`config.mk`:
```
export PLATFORM = ihp-sg13g2
export DESIGN_NAME = pc_sequencer
export DESIGN_NICKNAME = d
export VERILOG_FILES = /design/src/rtl/pc_sequencer.sv
export SDC_FILE = /design/constraint.sdc
export NUM_CORES = 1
export LEC_CHECK = 0
export ABC_AREA = 1
export BUFFER_PORTS_ARGS = -buffer_cell sg13g2_buf_2
export CAP_MARGIN = 20
export CORE_MARGIN = 35
export CORE_UTILIZATION = 49
export CTS_CLUSTER_SIZE = 4
export DETAILED_ROUTE_END_ITERATION = 8
export PLACE_DENSITY_LB_ADDON = 0.12
export SLEW_MARGIN = 20
export SYNTH_ARGS = -nofsm -noshare
export SYNTH_HDL_FRONTEND = slang
export SYNTH_SLANG_ARGS = --single-unit
```
`constraint.sdc`:
```
create_clock -name clk -period 3.5 [get_ports clk]
set_clock_uncertainty 0.05 [all_clocks]
set_input_delay 0.7 -clock clk [delete_from_list [all_inputs] [get_ports clk]]
set_output_delay 0.7 -clock clk [all_outputs]
set_load 0.005 [all_outputs]
```
`src/rtl/pc_sequencer.sv`:
```
// Program-counter front-end controller: next-PC selection, load-use stalls,
// branch/jump redirects (deferred across instruction-memory waits), event counters.
module pc_sequencer #(
  parameter int CNT_W = 16
) (
  input  logic             clk,
  input  logic             rst,
  input  logic [31:0]      pc_cur,
  input  logic [4:0]       id_rs1,
  input  logic [4:0]       id_rs2,
  input  logic             id_rs1_used,
  input  logic             id_rs2_used,
  input  logic [4:0]       ex_rd,
  input  logic             ex_memread,
  input  logic             ex_redirect,
  input  logic [31:0]      ex_target,
  input  logic             im_wait,
  output logic [31:0]      pc_next,
  output logic             pc_stall,
  output logic             ifid_stall,
  output logic             ifid_flush,
  output logic             idex_flush,
  output logic [CNT_W-1:0] stall_cnt,
  output logic [CNT_W-1:0] redir_cnt
);

  typedef enum logic [1:0] {RUN, HOLD, PEND} state_t;

  state_t      state;
  state_t      next_state;
  logic [31:0] pend_target;
  logic [31:0] aligned_target;
  logic [31:0] seq_pc;
  logic        hz;
  logic        run_eval;
  logic        freeze;
  logic        capture;
  logic        redir_inc;

  assign aligned_target = ex_target & 32'hFFFF_FFFC;
  assign seq_pc         = pc_cur + 32'd4;
  assign hz = ex_memread && (ex_rd != 5'd0) &&
              ((id_rs1_used && (id_rs1 == ex_rd)) || (id_rs2_used && (id_rs2 == ex_rd)));

  always_ff @(posedge clk or posedge rst) begin
    if (rst) begin
      state       <= RUN;
      pend_target <= 32'd0;
      stall_cnt   <= '0;
      redir_cnt   <= '0;
    end else begin
      state <= next_state;
      if (capture)
        pend_target <= aligned_target;
      if (pc_stall && (stall_cnt != '1))
        stall_cnt <= stall_cnt + CNT_W'(1);
      if (redir_inc && (redir_cnt != '1))
        redir_cnt <= redir_cnt + CNT_W'(1);
    end
  end

  // HOLD falls through to the RUN rules in the cycle the wait clears,
  // so a hazard in that same cycle still stalls.
  always_comb begin
    next_state = state;
    pc_next    = seq_pc;
    pc_stall   = 1'b0;
    ifid_stall = 1'b0;
    ifid_flush = 1'b0;
    idex_flush = 1'b0;
    run_eval   = 1'b0;
    freeze     = 1'b0;
    capture    = 1'b0;
    redir_inc  = 1'b0;

    unique case (state)
      RUN: run_eval = 1'b1;
      HOLD: begin
        if (ex_redirect) begin
          freeze     = 1'b1;
          capture    = 1'b1;
          next_state = PEND;
        end else if (im_wait) begin
          freeze = 1'b1;
        end else begin
          next_state = RUN;
          run_eval   = 1'b1;
        end
      end
      PEND: begin
        if (im_wait) begin
          freeze = 1'b1;
        end else begin
          pc_next    = pend_target;
          ifid_flush = 1'b1;
          idex_flush = 1'b1;
          redir_inc  = 1'b1;
          next_state = RUN;
        end
      end
      default: next_state = RUN;
    endcase

    if (run_eval) begin
      if (ex_redirect && im_wait) begin
        freeze     = 1'b1;
        capture    = 1'b1;
        next_state = PEND;
      end else if (ex_redirect) begin
        pc_next    = aligned_target;
        ifid_flush = 1'b1;
        idex_flush = 1'b1;
        redir_inc  = 1'b1;
      end else if (im_wait) begin
        freeze     = 1'b1;
        next_state = HOLD;
      end else if (hz) begin
        freeze = 1'b1;
      end
    end

    if (freeze) begin
      pc_next    = pc_cur;
      pc_stall   = 1'b1;
      ifid_stall = 1'b1;
      idex_flush = 1'b1;
    end

    // Reset flushes the pipeline and lets fetch run sequentially.
    if (rst) begin
      pc_next    = seq_pc;
      pc_stall   = 1'b0;
      ifid_stall = 1'b0;
      ifid_flush = 1'b1;
      idex_flush = 1'b1;
    end
  end

endmodule

```
Word level (Yosys, flattened, before mapping):

Cells that the tools add are included.

* bits in read-only memories: 0
* register bits after elaboration: 64
* output and inout port bits: 68
* bits in writable memories: 0
* logic and storage cells: 61
* bits in latches: 0
* input bits: 86
* memories: 0

* divide/modulo/power cells: 0
* order comparisons: 0
* equal/unequal tests: 6
* multiplexer cells: 38
* reduce and logical (&&, ||, !) cells: 10
* bitwise gates (word level): 0
* $add $sub $neg: 3
* multiply operators: 0
* shift operators: 0

Operators with widths (number)
* $mux W32: 7
* $add A16 B1 Y16 const B: 2
* $add A32 B3 Y32 const B: 1
* $ne A16 B16 Y1 const B: 2
* $mux W1: 22
* $mux W2: 6
* $eq A5 B5 Y1: 2
* $logic_and A1 B1 Y1: 7
* $pmux W2 S3: 1
* $reduce_bool A5 Y1: 1
* $pmux W1 S2: 2
* $eq A2 B1 Y1 const B: 1
* $eq A2 B2 Y1 const B: 1
* $logic_not A2 Y1: 1
* $logic_or A1 B1 Y1: 1

Depth between registers and ports, before layout:

Gate-level depths: netlist of run 1.

* word-level depth: 12
* depth in mapped cells: 22
* mapped depth without buffers: 21

Worst setup path after synthesis of run 1:

OpenSTA, ideal clock, no wires.

* path kind: input port to output port
* from: input pc_cur[3]
* to: output pc_next[28]
* arrival: 2.634 ns
* data required time: 2.750 ns
* stages: 15
* setup slack: 0.116 ns
* buffers on the path: 0
* cell sequence: nand2_2 > nor3_2 > nand4_1 > nor3_2 > nand4_1 > nor3_2 > nand4_1 > nor3_2 > nand4_1 > nor2_2 > nand2_2 > nor2_2 > nand2_2 > xor2_1 > a21oi_2

* word-level cells in the longest chain between the ends: 8

RTL lines
* start: declaration: RTL line 8 `input logic [31:0] pc_cur,`
* $add A32 B3 Y32 (*): RTL line 41 `assign seq_pc = pc_cur + 32'd4;`
* $mux W32: RTL line 91 `if (im_wait) begin`
* $mux W32: RTL line 76 `unique case (state)`
* $mux W32: RTL line 109 `end else if (ex_redirect) begin`
* $mux W32: RTL line 105 `if (ex_redirect && im_wait) begin`
* $mux W32: RTL line 104 `if (run_eval) begin`
* $mux W32: RTL line 122 `if (freeze) begin`
* $mux W32 (*): RTL line 130 `if (rst) begin`
* end: declaration: RTL line 18 `output logic [31:0] pc_next,`

Mark *: on every way between the ends. The rest lies on a longest branch, timed or not.

Worst setup path after layout of run 1:

* from: input pc_cur[3]
* to: output pc_next[31]

Same word-level chain as after synthesis.

==> key figures, run 1 <==
Yosys
  • Synth Register Bits: 64
  • Register area share after synthesis: 0.403
  • Syn Inst Count: ~560
  • Distinct cells, synth: 28
  • Yosys warns: 1
  • Yosys top cell area share: 0.403
  • Syn_area_per_cell: ~14 um2
  • Post-Syn Nets: 647
  • Mapped Area: a little under 0.008 mm2
  • Ys flop type: dfrbpq_1
  • Synth area leader: dfrbpq_1
  • Most common library cells after synthesis: inv_1 (76), nand2_1 (75), dfrbpq_1 (64)
  • Top-count cell post-synth: inv_1
  • Dominant cells by area after synthesis: dfrbpq_1 (40%), nand2_1 (7.0%), xnor2_1 (6.5%)

Detailed routing
  • ANT nets after route: 0
  • Via density: roughly 5.8
  • DR pass1 iterations: 5
  • Metal3 Wirelength: just over 9000 um
  • Wire length on Metal2: approximately 11000 um
  • DR vias: about 4400
  • Drt wl/cell: 27.3 um
  • Metal4 WL: about 600 um
  • Routed Wire Length: between 20000 and 25000 um
  • DRC: 0
  • DRT iter0 DRCs: approximately 260

Clock network
  • Root Driver: buf_4
  • Later-pin clock latency in the skew report: roughly 330 ps
  • CTS tree: done
  • H-tree depth reported by CTS: 4
  • Clock Pin Slew Worst Setup and Hold Paths: roughly 30 ps
  • Cts hold-fix bufs: 0
  • Total number of clock tree sinks: 64
  • Max clock buf depth: 2
  • CTS Buf Count: 17

Die
  • Die Y-Extent: between 150 and 200 um
  • Boundary Pins: about 150
  • FP Rows: 32
  • Initial Utilization: 0.511
  • Core ar.: around 0.015 mm2
  • Die X: 196 um
  • Die ar.: approximately 0.038 mm2
  • Tap cells: 0

Status
  • Outcome: complete, but fails checks
  • Failing checks: max-fanout violations, negative setup slack

Pwr
  • Worst vdd ir: between 5000 and 6000 uV
  • Pwr Total: roughly 2.3 mW
  • Standby leakage power: ~390 nW
  • PD cells: roughly 230 mW/mm2

Finish
  • Post-route cell area: a little under 0.01 mm2
  • Fraction of layout cells with a size suffix above 1: 0.245
  • Antenna cells: 0
  • FILL cells: slightly above 800
  • Fin nets: between 800 and 900
  • P&R area growth vs syn: 27.9%

Timing
  • Final hold vios: 0
  • Fin crit share: 1.00
  • Slew Limit Fails: 0
  • Rel. slew slack: 0.849
  • Max-fanout violation count: 1
  • Fin Setup TNS: -6.04 ps
  • Post-route minimum period: about 3500 ps
  • Fmax: about 290 MHz
  • Slew @ Worst Pin: 380 ps
  • Final WS setup: -6.04 ps
  • Final setup fails: 1
  • RSZ-0062 raised after global routing: yes

Worst setup path
  • Required time worst endpoint: 2750 ps
  • Critical path class: input port to output port
  • Startpoint types: input port
  • Reg2reg end: stall_cnt[10]$_DFFE_PP0P_
  • Launching point of the worst reg2reg path: stall_cnt[0]$_DFFE_PP0P_
  • Worst-path maximum fanout: 2
  • R2R Setup Slk: roughly 1400 ps
  • CP endpoint kind: output port
  • Arrival time worst endpoint: roughly 2800 ps
  • Worst r2r path cells: 21

GRT
  • First-pass GRT wire length: a little over 30000 um
  • Global route total overflow: 0
  • Metal4 global-route usage: 0.000111
  • GR peak layer: Metal2
  • Initial antenna violation count: 0
  • GRT Util Overall: 0.0712
  • Metal3 Usage GRT: 0.114
  • Largest net degree at the start of global routing: 17
  • Metal2 usage: 0.177
  • Vias in the first global route: 4504

Run
  • Max Cap Viol: 0

Hold path
  • Hold Path End: state[0]$_DFF_PP0_
  • Worst Hold Depth: 1
  • Hold Path Class: register to register
  • HP Start: state[1]$_DFF_PP0_

Place
  • DP Wirelength: roughly 18000 um
  • Area of placed instances: between 0.009 and 0.01 mm2
  • Final Wtd Congestion: ~0.56
  • Buffers added on ports: between 150 and 200
[critical path, cell delays in order]
cell	delay, ps
buf_16	50
nand2_2	50
nor3_2	90
nand4_1	120
buf_2	110
nor3_2	80
nand4_1	190
nor3_2	130
nand4_1	210
nor3_2	140
nand4_1	130
buf_2	110
buf_1	80
nor3_2	80
nand4_1	150
nand2_1	80
nand2_1	80
nor2b_2	60
nor2b_2	30
buf_2	80
[logic make-up after synthesis]
family | count (synthesis) | synth area share
buffers and inverters | 103 | 0.0784
DFF | 64 | 0.403
xor gates and xnor gates | 43 | 0.0803
and+or+nand+nor | 199 | 0.212
AOI/OAI and AO/OA | 131 | 0.177
muxes | 21 | 0.0490
[what timing repair did]
action | CTS | global route
cloned | 0 | 0
hold endpoints to repair | 0 | 0
setup buffers | 2 | 12
gates resized for setup | 0 | 11
endpoints found under the setup margin | 4 | 8
pin swaps | 2 | 7
[sequential cells by signal, summed over array words and instances, names as in the netlist]
register     flops
redir_cnt       16
state            2
stall_cnt       16
pend_target     30
[cell usage in the layout (no fill, tap or decap)]
cell type  netlist  final
a21o_1          11     11
a21oi_1         41     41
a21oi_2          1      1
a221oi_1        21     21
a22oi_1         14     14
and2_1           2      2
and3_1           1      1
and4_1           1      1
buf_1           26     61
buf_16           0      2
buf_2            0    151
buf_4            0      1
buf_8            0     18
dfrbpq_1        64     64
inv_1           76     75
inv_4            0      2
mux2_1          21     21
nand2_1         75     75
nand2_2          3      3
nand2b_1        12     12
nand2b_2         1      1
nand3_1         18     18
nand4_1         10     10
nor2_1          55     55
nor2_2           2      2
nor2b_1          8      7
nor2b_2          1      2
nor3_1           5      5
nor3_2           5      5
o21ai_1         43     43
xnor2_1         35     35
xor2_1           8      8
[through the flow]
stage | hold slack [ps] | utilization | instances | setup WS, ps
3_5_place_dp | 230 | 0.613 | 737 | -78.9
6_report | 239 | 0.654 | 768 | -6.04
2_1_floorplan | 197 | - | 561 | 116
3_3_place_gp | 216 | 0.613 | 737 | -32.5
5_1_grt | 256 | 0.654 | 768 | -125
4_1_cts | 240 | 0.640 | 756 | 19.8
[layout make-up]
cell class | count | area (um2) | area share
clock buffer | 17 | 392 | 0.0394
multi-input combinational | 394 | 4030 | 0.406
timing repair buffer | 216 | 1950 | 0.196
sequential | 64 | 3140 | 0.315
inverter | 77 | 430 | 0.0433
[power by group]
group          internal [mW]  switching (mW)  total, mW
Combinational          0.242           0.243      0.485
Sequential              1.20          0.0683       1.27
Clock                  0.343           0.208      0.551
[worst max path at each step]
stage,from,end,cells past startpoint
final,pc_cur[3],pc_next[31],20
after floorplan,pc_cur[3],pc_next[28],15
after global placement,pc_cur[2],pc_next[30],18
after global routing,pc_cur[3],pc_next[31],20
after detailed placement,pc_cur[2],pc_next[30],18
after CTS,pc_cur[2],pc_next[30],19
[per-layer routing]
metal   vias up  part of all wire
Metal1     2333                 -
Metal2     1977              0.53
Metal3      111              0.44
Metal4        2             0.029
Metal5        -            0.0010
No activity file was read; power rests on OpenSTA's default activity.
==> run 2, diff against run 1 <==
Settings changed: PLACE_DENSITY set to 0.77, PLACE_DENSITY_LB_ADDON 0.12 to unset.
==> key figures, run 2 (synthesized netlist as in run 1, its figures left out) <==
Timing
  • RSZ-0062 raised after global routing: yes
  • Final hold vios: 0
  • Fmax: 284 MHz
  • Max-fanout violation count: 1
  • Post-route minimum period: between 3000 and 4000 ps
  • Slew @ Worst Pin: about 360 ps
  • Final setup fails: 3
  • Hold_ws: around 240 ps
  • Rel. slew slack: 0.857
  • Final WS setup: -23.2 ps
  • Fin crit share: 1.01
  • Slew Limit Fails: 0

Clock network
  • H-tree depth reported by CTS: 4
  • CTS tree: done
  • CTS Buf Count: 17
  • Clock Pin Slew Worst Setup and Hold Paths: roughly 30 ps
  • Cts hold-fix bufs: 0
  • Root Driver: buf_4
  • Max clock buf depth: 2
  • Later-pin clock latency in the skew report: ~330 ps
  • Total number of clock tree sinks: 64

Worst setup path
  • Reg2reg end: stall_cnt[11]$_DFFE_PP0P_
  • Critical path class: input port to output port
  • R2R Setup Slk: 1350 ps
  • Crit path capture: pc_next[31]
  • Worst r2r path cells: 21
  • Startpoint types: input port
  • Worst-path maximum fanout: 3
  • Worst setup path startpoint: pc_cur[5]
  • CP endpoint kind: output port
  • Launching point of the worst reg2reg path: stall_cnt[0]$_DFFE_PP0P_
  • Arrival time worst endpoint: about 2800 ps
  • Required time worst endpoint: roughly 2800 ps

Place
  • Dpl cells: approximately 740
  • Area of placed instances: just over 0.009 mm2
  • DP Wirelength: around 18000 um
  • Buffers added on ports: 151
  • Final Wtd Congestion: approximately 0.6

Finish
  • Commonest non-fill, non-tap cell in the layout: buf_2
  • Fin nets: ~850
  • Most frequent cells in the layout: buf_2 (151), inv_1 (76), nand2_1 (73), dfrbpq_1 (64), buf_1 (60)
  • Post-route cell area: between 0.009 and 0.01 mm2
  • Antenna cells: 0
  • Largest registers: pend_target (30), redir_cnt (16), stall_cnt (16)
  • P&R area growth vs syn: 27.3%
  • Largest register by flop count: pend_target
  • Fraction of layout cells with a size suffix above 1: 0.247
  • Fin cells: ~770
  • Max reg flops: 30
  • FILL cells: ~790

Status
  • Outcome: complete, but fails checks
  • Failing checks: max-fanout violations, negative setup slack

Pwr
  • Pwr Total: roughly 2.3 mW
  • Standby leakage power: between 300 and 400 nW
  • Worst vdd ir: 3320 uV
  • PD cells: ~230 mW/mm2

Detailed routing
  • DR pass1 iterations: 4
  • DRT iter0 DRCs: approximately 270
  • Via density: approximately 5.8
  • DR vias: ~4500
  • Drt wl/cell: between 20 and 30 um
  • Routed Wire Length: 22100 um
  • ANT nets after route: 0
  • Wire length on Metal2: 11300 um
  • DRC: 0
  • Metal4 WL: between 800 and 900 um
  • Metal3 Wirelength: 9950 um

Die
  • Die X: 196 um
  • Core ar.: around 0.015 mm2
  • Die Y-Extent: 196 um
  • Boundary Pins: roughly 150
  • Initial Utilization: 0.511
  • Die ar.: roughly 0.038 mm2
  • Tap cells: 0
  • FP Rows: 32

GRT
  • Global route total overflow: 0
  • GRT Util Overall: 0.0752
  • Largest net degree at the start of global routing: 17
  • Vias in the first global route: between 4000 and 5000
  • Initial antenna violation count: 0
  • First-pass GRT wire length: 32700 um

Hold path
  • Hold Path Class: register to register

Run
  • Max Cap Viol: 0
## run 2: cell count changes in the layout (fill, tap and decap cells not counted), sizes merged
cell / change
buf: -2
## run 2: worst min path at each step
stage | startpoint | depth (start not counted) | slack (ps) | end
detailed placement | state[1]$_DFF_PP0_ | 1 | 230 | state[0]$_DFF_PP0_
finish | state[1]$_DFF_PP0_ | 1 | 240 | state[0]$_DFF_PP0_
global route | stall_cnt[7]$_DFFE_PP0P_ | 1 | 250 | stall_cnt[7]$_DFFE_PP0P_
CTS | state[1]$_DFF_PP0_ | 1 | 240 | state[0]$_DFF_PP0_
global placement | state[1]$_DFF_PP0_ | 1 | 210 | state[0]$_DFF_PP0_
floorplan | state[1]$_DFF_PP0_ | 1 | 200 | state[0]$_DFF_PP0_
## run 2: report_power, final
group / switching [mW] / total [mW] / internal [mW]
clock: 0.210 / 0.554 / 0.344
combinational: 0.249 / 0.490 / 0.240
sequential: 0.0705 / 1.27 / 1.20
total: 0.530 / 2.31 / 1.78
## run 2: timing repair
item / 4_1_cts / 5_1_grt
setup endpoints to repair: 5 / 9
resized for setup: 0 / 9
pin swaps: 1 / 13
setup buffers: 2 / 9
## run 2: critical path, cell delays in order
cell     delay, ps
buf_2           50
inv_1           50
nor3_2         120
nand4_1        120
buf_2          110
nor3_2         120
nand4_1        190
nor3_2         140
nand4_1        110
buf_2          110
nor3_2         110
nand4_1        110
buf_2          110
nor2_2          70
nand2_2         70
nor2_2         110
nand4_1        120
nor2b_2        110
nor2b_2         60
buf_8           80
## run 2: cell type report
class | count | area, um2 | area share
timing repair buffer | 214 | 1900 | 0.192
multi-input combinational | 394 | 4050 | 0.409
sequential | 64 | 3140 | 0.317
clock buffer | 17 | 392 | 0.0396
inverter | 77 | 421 | 0.0425
## run 2: metrics by stage
step	setup TNS, ps	setup slack [ps]	utilization
6_report	-43.9	-23.2	0.650
5_1_grt	-794	-173	0.650
2_1_floorplan	0	116	-
3_3_place_gp	0	7.13	0.614
4_1_cts	0	4.53	0.640
3_5_place_dp	-303	-81.9	0.614
## run 2: routing by layer
metal | track usage | vias to the layer above | part of all wire
Metal1 | - | 2327 | -
Metal2 | 0.183 | 2007 | 0.51
Metal3 | 0.124 | 146 | 0.45
Metal4 | 0 | 0 | 0.039
Metal5 | 0 | - | 0
==> run 3, diff against run 2 <==
Settings changed: ABC_AREA 1 to unset, PLACE_DENSITY 0.77 to 0.76.
==> key figures, run 3 <==
Status
  • Outcome: complete, but fails checks
  • Failing checks: max-fanout violations

Finish
  • Most frequent cells in the layout: buf_2 (152), dfrbpq_1 (64), buf_1 (48), mux2_1 (41), nor2_1 (38)
  • P&R area growth vs syn: 17.9%
  • Commonest non-fill, non-tap cell in the layout: buf_2
  • Core Util, Final: 0.600
  • Fin nets: 818
  • Largest register by flop count: pend_target
  • Largest registers: pend_target (30), redir_cnt (16), stall_cnt (16)
  • Fraction of layout cells with a size suffix above 1: 0.255
  • Antenna cells: 0
  • Max reg flops: 30

Yosys
  • Synth area leader: dfrbpq_1
  • Xor-xnor portion of the synthesized cell area: 0.0888
  • Mapped Area: between 0.008 and 0.009 mm2
  • Most common library cells after synthesis: dfrbpq_1 (64), mux2_1 (41), nor2_1 (38)
  • Yosys top cell area share: 0.362
  • Post-synthesis simple-gate area fraction: 0.248
  • Synth Register Bits: between 60 and 70
  • Largest family of logic cells by synthesized area: simple AND/OR/NAND/NOR gates
  • Post-Syn Nets: 645
  • Syn Inst Count: ~560
  • Top-count cell post-synth: dfrbpq_1
  • Compound-gate portion of the synthesized area: 0.136
  • Distinct cells, synth: 38
  • Syn_area_per_cell: approximately 15 um2
  • Dominant cells by area after synthesis: dfrbpq_1 (36%), mux2_1 (8.6%), xnor2_1 (5.9%)
  • Mux cell area share after synthesis: 0.0859
  • Yosys warns: 1
  • Ys flop type: dfrbpq_1
  • Register area share after synthesis: 0.362

Detailed routing
  • Routed Wire Length: between 20000 and 25000 um
  • DR vias: between 4000 and 5000
  • DRT iter0 DRCs: approximately 400
  • Drt wl/cell: 33.0 um
  • DR pass1 iterations: 4
  • DRC: 0
  • Via density: about 6.4
  • ANT nets after route: 0

Place
  • DP Wirelength: between 15000 and 20000 um
  • Post-Place Worst Slack: around 370 ps
  • Buffers added on ports: 151
  • Final Wtd Congestion: 0.582

Timing
  • Hold_ws: 244 ps
  • Slew @ Worst Pin: between 400 and 500 ps
  • Final setup fails: 0
  • Fin crit share: 0.899
  • Final WS setup: around 350 ps
  • Slew Limit Fails: 0
  • Post-route minimum period: about 3100 ps
  • Fin Setup TNS: 0 ps
  • RSZ-0062 raised after global routing: no
  • Max-fanout violation count: 1
  • Final hold vios: 0
  • Fmax: around 320 MHz
  • Rel. slew slack: 0.814

Die
  • FP Rows: 34
  • Die ar.: 0.0412 mm2
  • Die Y-Extent: 203 um
  • Tap cells: 0
  • Initial Utilization: 0.509
  • Core ar.: between 0.015 and 0.02 mm2
  • Boundary Pins: approximately 150
  • Die X: approximately 200 um

Run
  • Max Cap Viol: 0

Worst setup path
  • Startpoint types: input port
  • Buffers & Inverters on Critical Path: 4
  • CP max stage delay: about 260 ps
  • CP max stage cell: nor4_1
  • Required time worst endpoint: 2750 ps
  • Arrival time worst endpoint: 2400 ps
  • CP endpoint kind: output port
  • Critical path class: input port to output port
  • Worst-path maximum fanout: 8
  • Delay-heaviest family, CP: buffers and inverters
  • Cell chain of the critical path: buf_2 -> xor2_1 -> nor4_1 -> a22oi_1 -> o21ai_1 -> buf_1 -> buf_1 -> mux2_1 -> a21o_1 -> buf_2

Clock network
  • H-tree depth reported by CTS: 4
  • CTS resizes: 0
  • Post-CTS Setup Repair Bufs: 0
  • CTS Buf Count: 17
  • Clock Pin Slew Worst Setup and Hold Paths: 30 ps
  • Root Driver: buf_4
  • Total number of clock tree sinks: 64
  • Max clock buf depth: 2
  • CTS tree: done
  • Cts hold-fix bufs: 0
  • Later-pin clock latency in the skew report: 330 ps

GRT
  • Global route total overflow: 0
  • Largest net degree at the start of global routing: 17
  • Initial antenna violation count: 0
  • Vias in the first global route: ~4800
  • First-pass GRT wire length: roughly 35000 um
  • GRT Util Overall: 0.0755

Pwr
  • Worst vdd ir: roughly 3400 uV
  • PD cells: roughly 220 mW/mm2
  • Pwr Total: between 2 and 2.5 mW
  • Standby leakage power: ~490 nW

Hold path
  • Hold Path Class: register to register
run 3: area by class of cell:
class                           count  area, um2
Timing Repair Buffer              200       1730
Sequential cell                    64       3140
Fill cell                         913       6810
Multi-Input combinational cell    426       4840
Clock buffer                       17        392
Inverter                           23        125
run 3: report_power, final:
group	internal (mW)	total [mW]	switching (mW)
Combinational	0.221	0.416	0.196
Clock	0.344	0.565	0.220
Sequential	1.17	1.25	0.0797
Total	1.74	2.23	0.496
run 3: worst paths after layout:
check	start	endpoint	slack [ps]	depth (start not counted)
min in group asynchronous	rst	pend_target[11]$_DFFE_PP0P_	870	3
min reg2reg	stall_cnt[6]$_DFFE_PP0P_	stall_cnt[6]$_DFFE_PP0P_	240	1
max reg2reg	state[1]$_DFF_PP0_	redir_cnt[5]$_DFFE_PP0P_	1670	8
max in group asynchronous	rst	redir_cnt[0]$_DFFE_PP0P_	1480	7
min	stall_cnt[6]$_DFFE_PP0P_	stall_cnt[6]$_DFFE_PP0P_	240	1
max	ex_rd[4]	pc_next[13]	350	10
run 3: kinds of logic (layout without fill, tap and decap cells):
family                 Yosys count  in the layout
flip-flops                      64             64
buffers and inverters           69            240
multiplexers                    41             41
XOR/XNOR                        53             53
AO/OA/AOI/OAI                  107            107
AND/OR/NAND/NOR                225            225
run 3: metal layers:
| metal | share of wire | wire, um | vias up | global-route usage |
|---|---|---|---|---|
| Metal1 | - | - | 2377 | - |
| Metal2 | 0.52 | 12400 | 2171 | 0.186 |
| Metal3 | 0.45 | 10900 | 158 | 0.123 |
| Metal4 | 0.033 | 790 | 0 | 0 |
| Metal5 | 0 | 0 | - | 0 |
run 3: through the flow:
step / area (um2) / instances
5_1_grt: 10200 / 730
4_1_cts: 10200 / 730
3_3_place_gp: 9830 / 713
2_1_floorplan: 8660 / 559
3_5_place_dp: 9830 / 713
6_report: 10200 / 730
run 3: worst register-to-register path, stage delays in order, from the launching register on:
cell	delay (ps)
dfrbpq_1	210
buf_1	160
nor2b_2	180
nand2_1	240
buf_1	200
a22oi_1	230
and4_1	230
nand3_1	100
xnor2_1	110
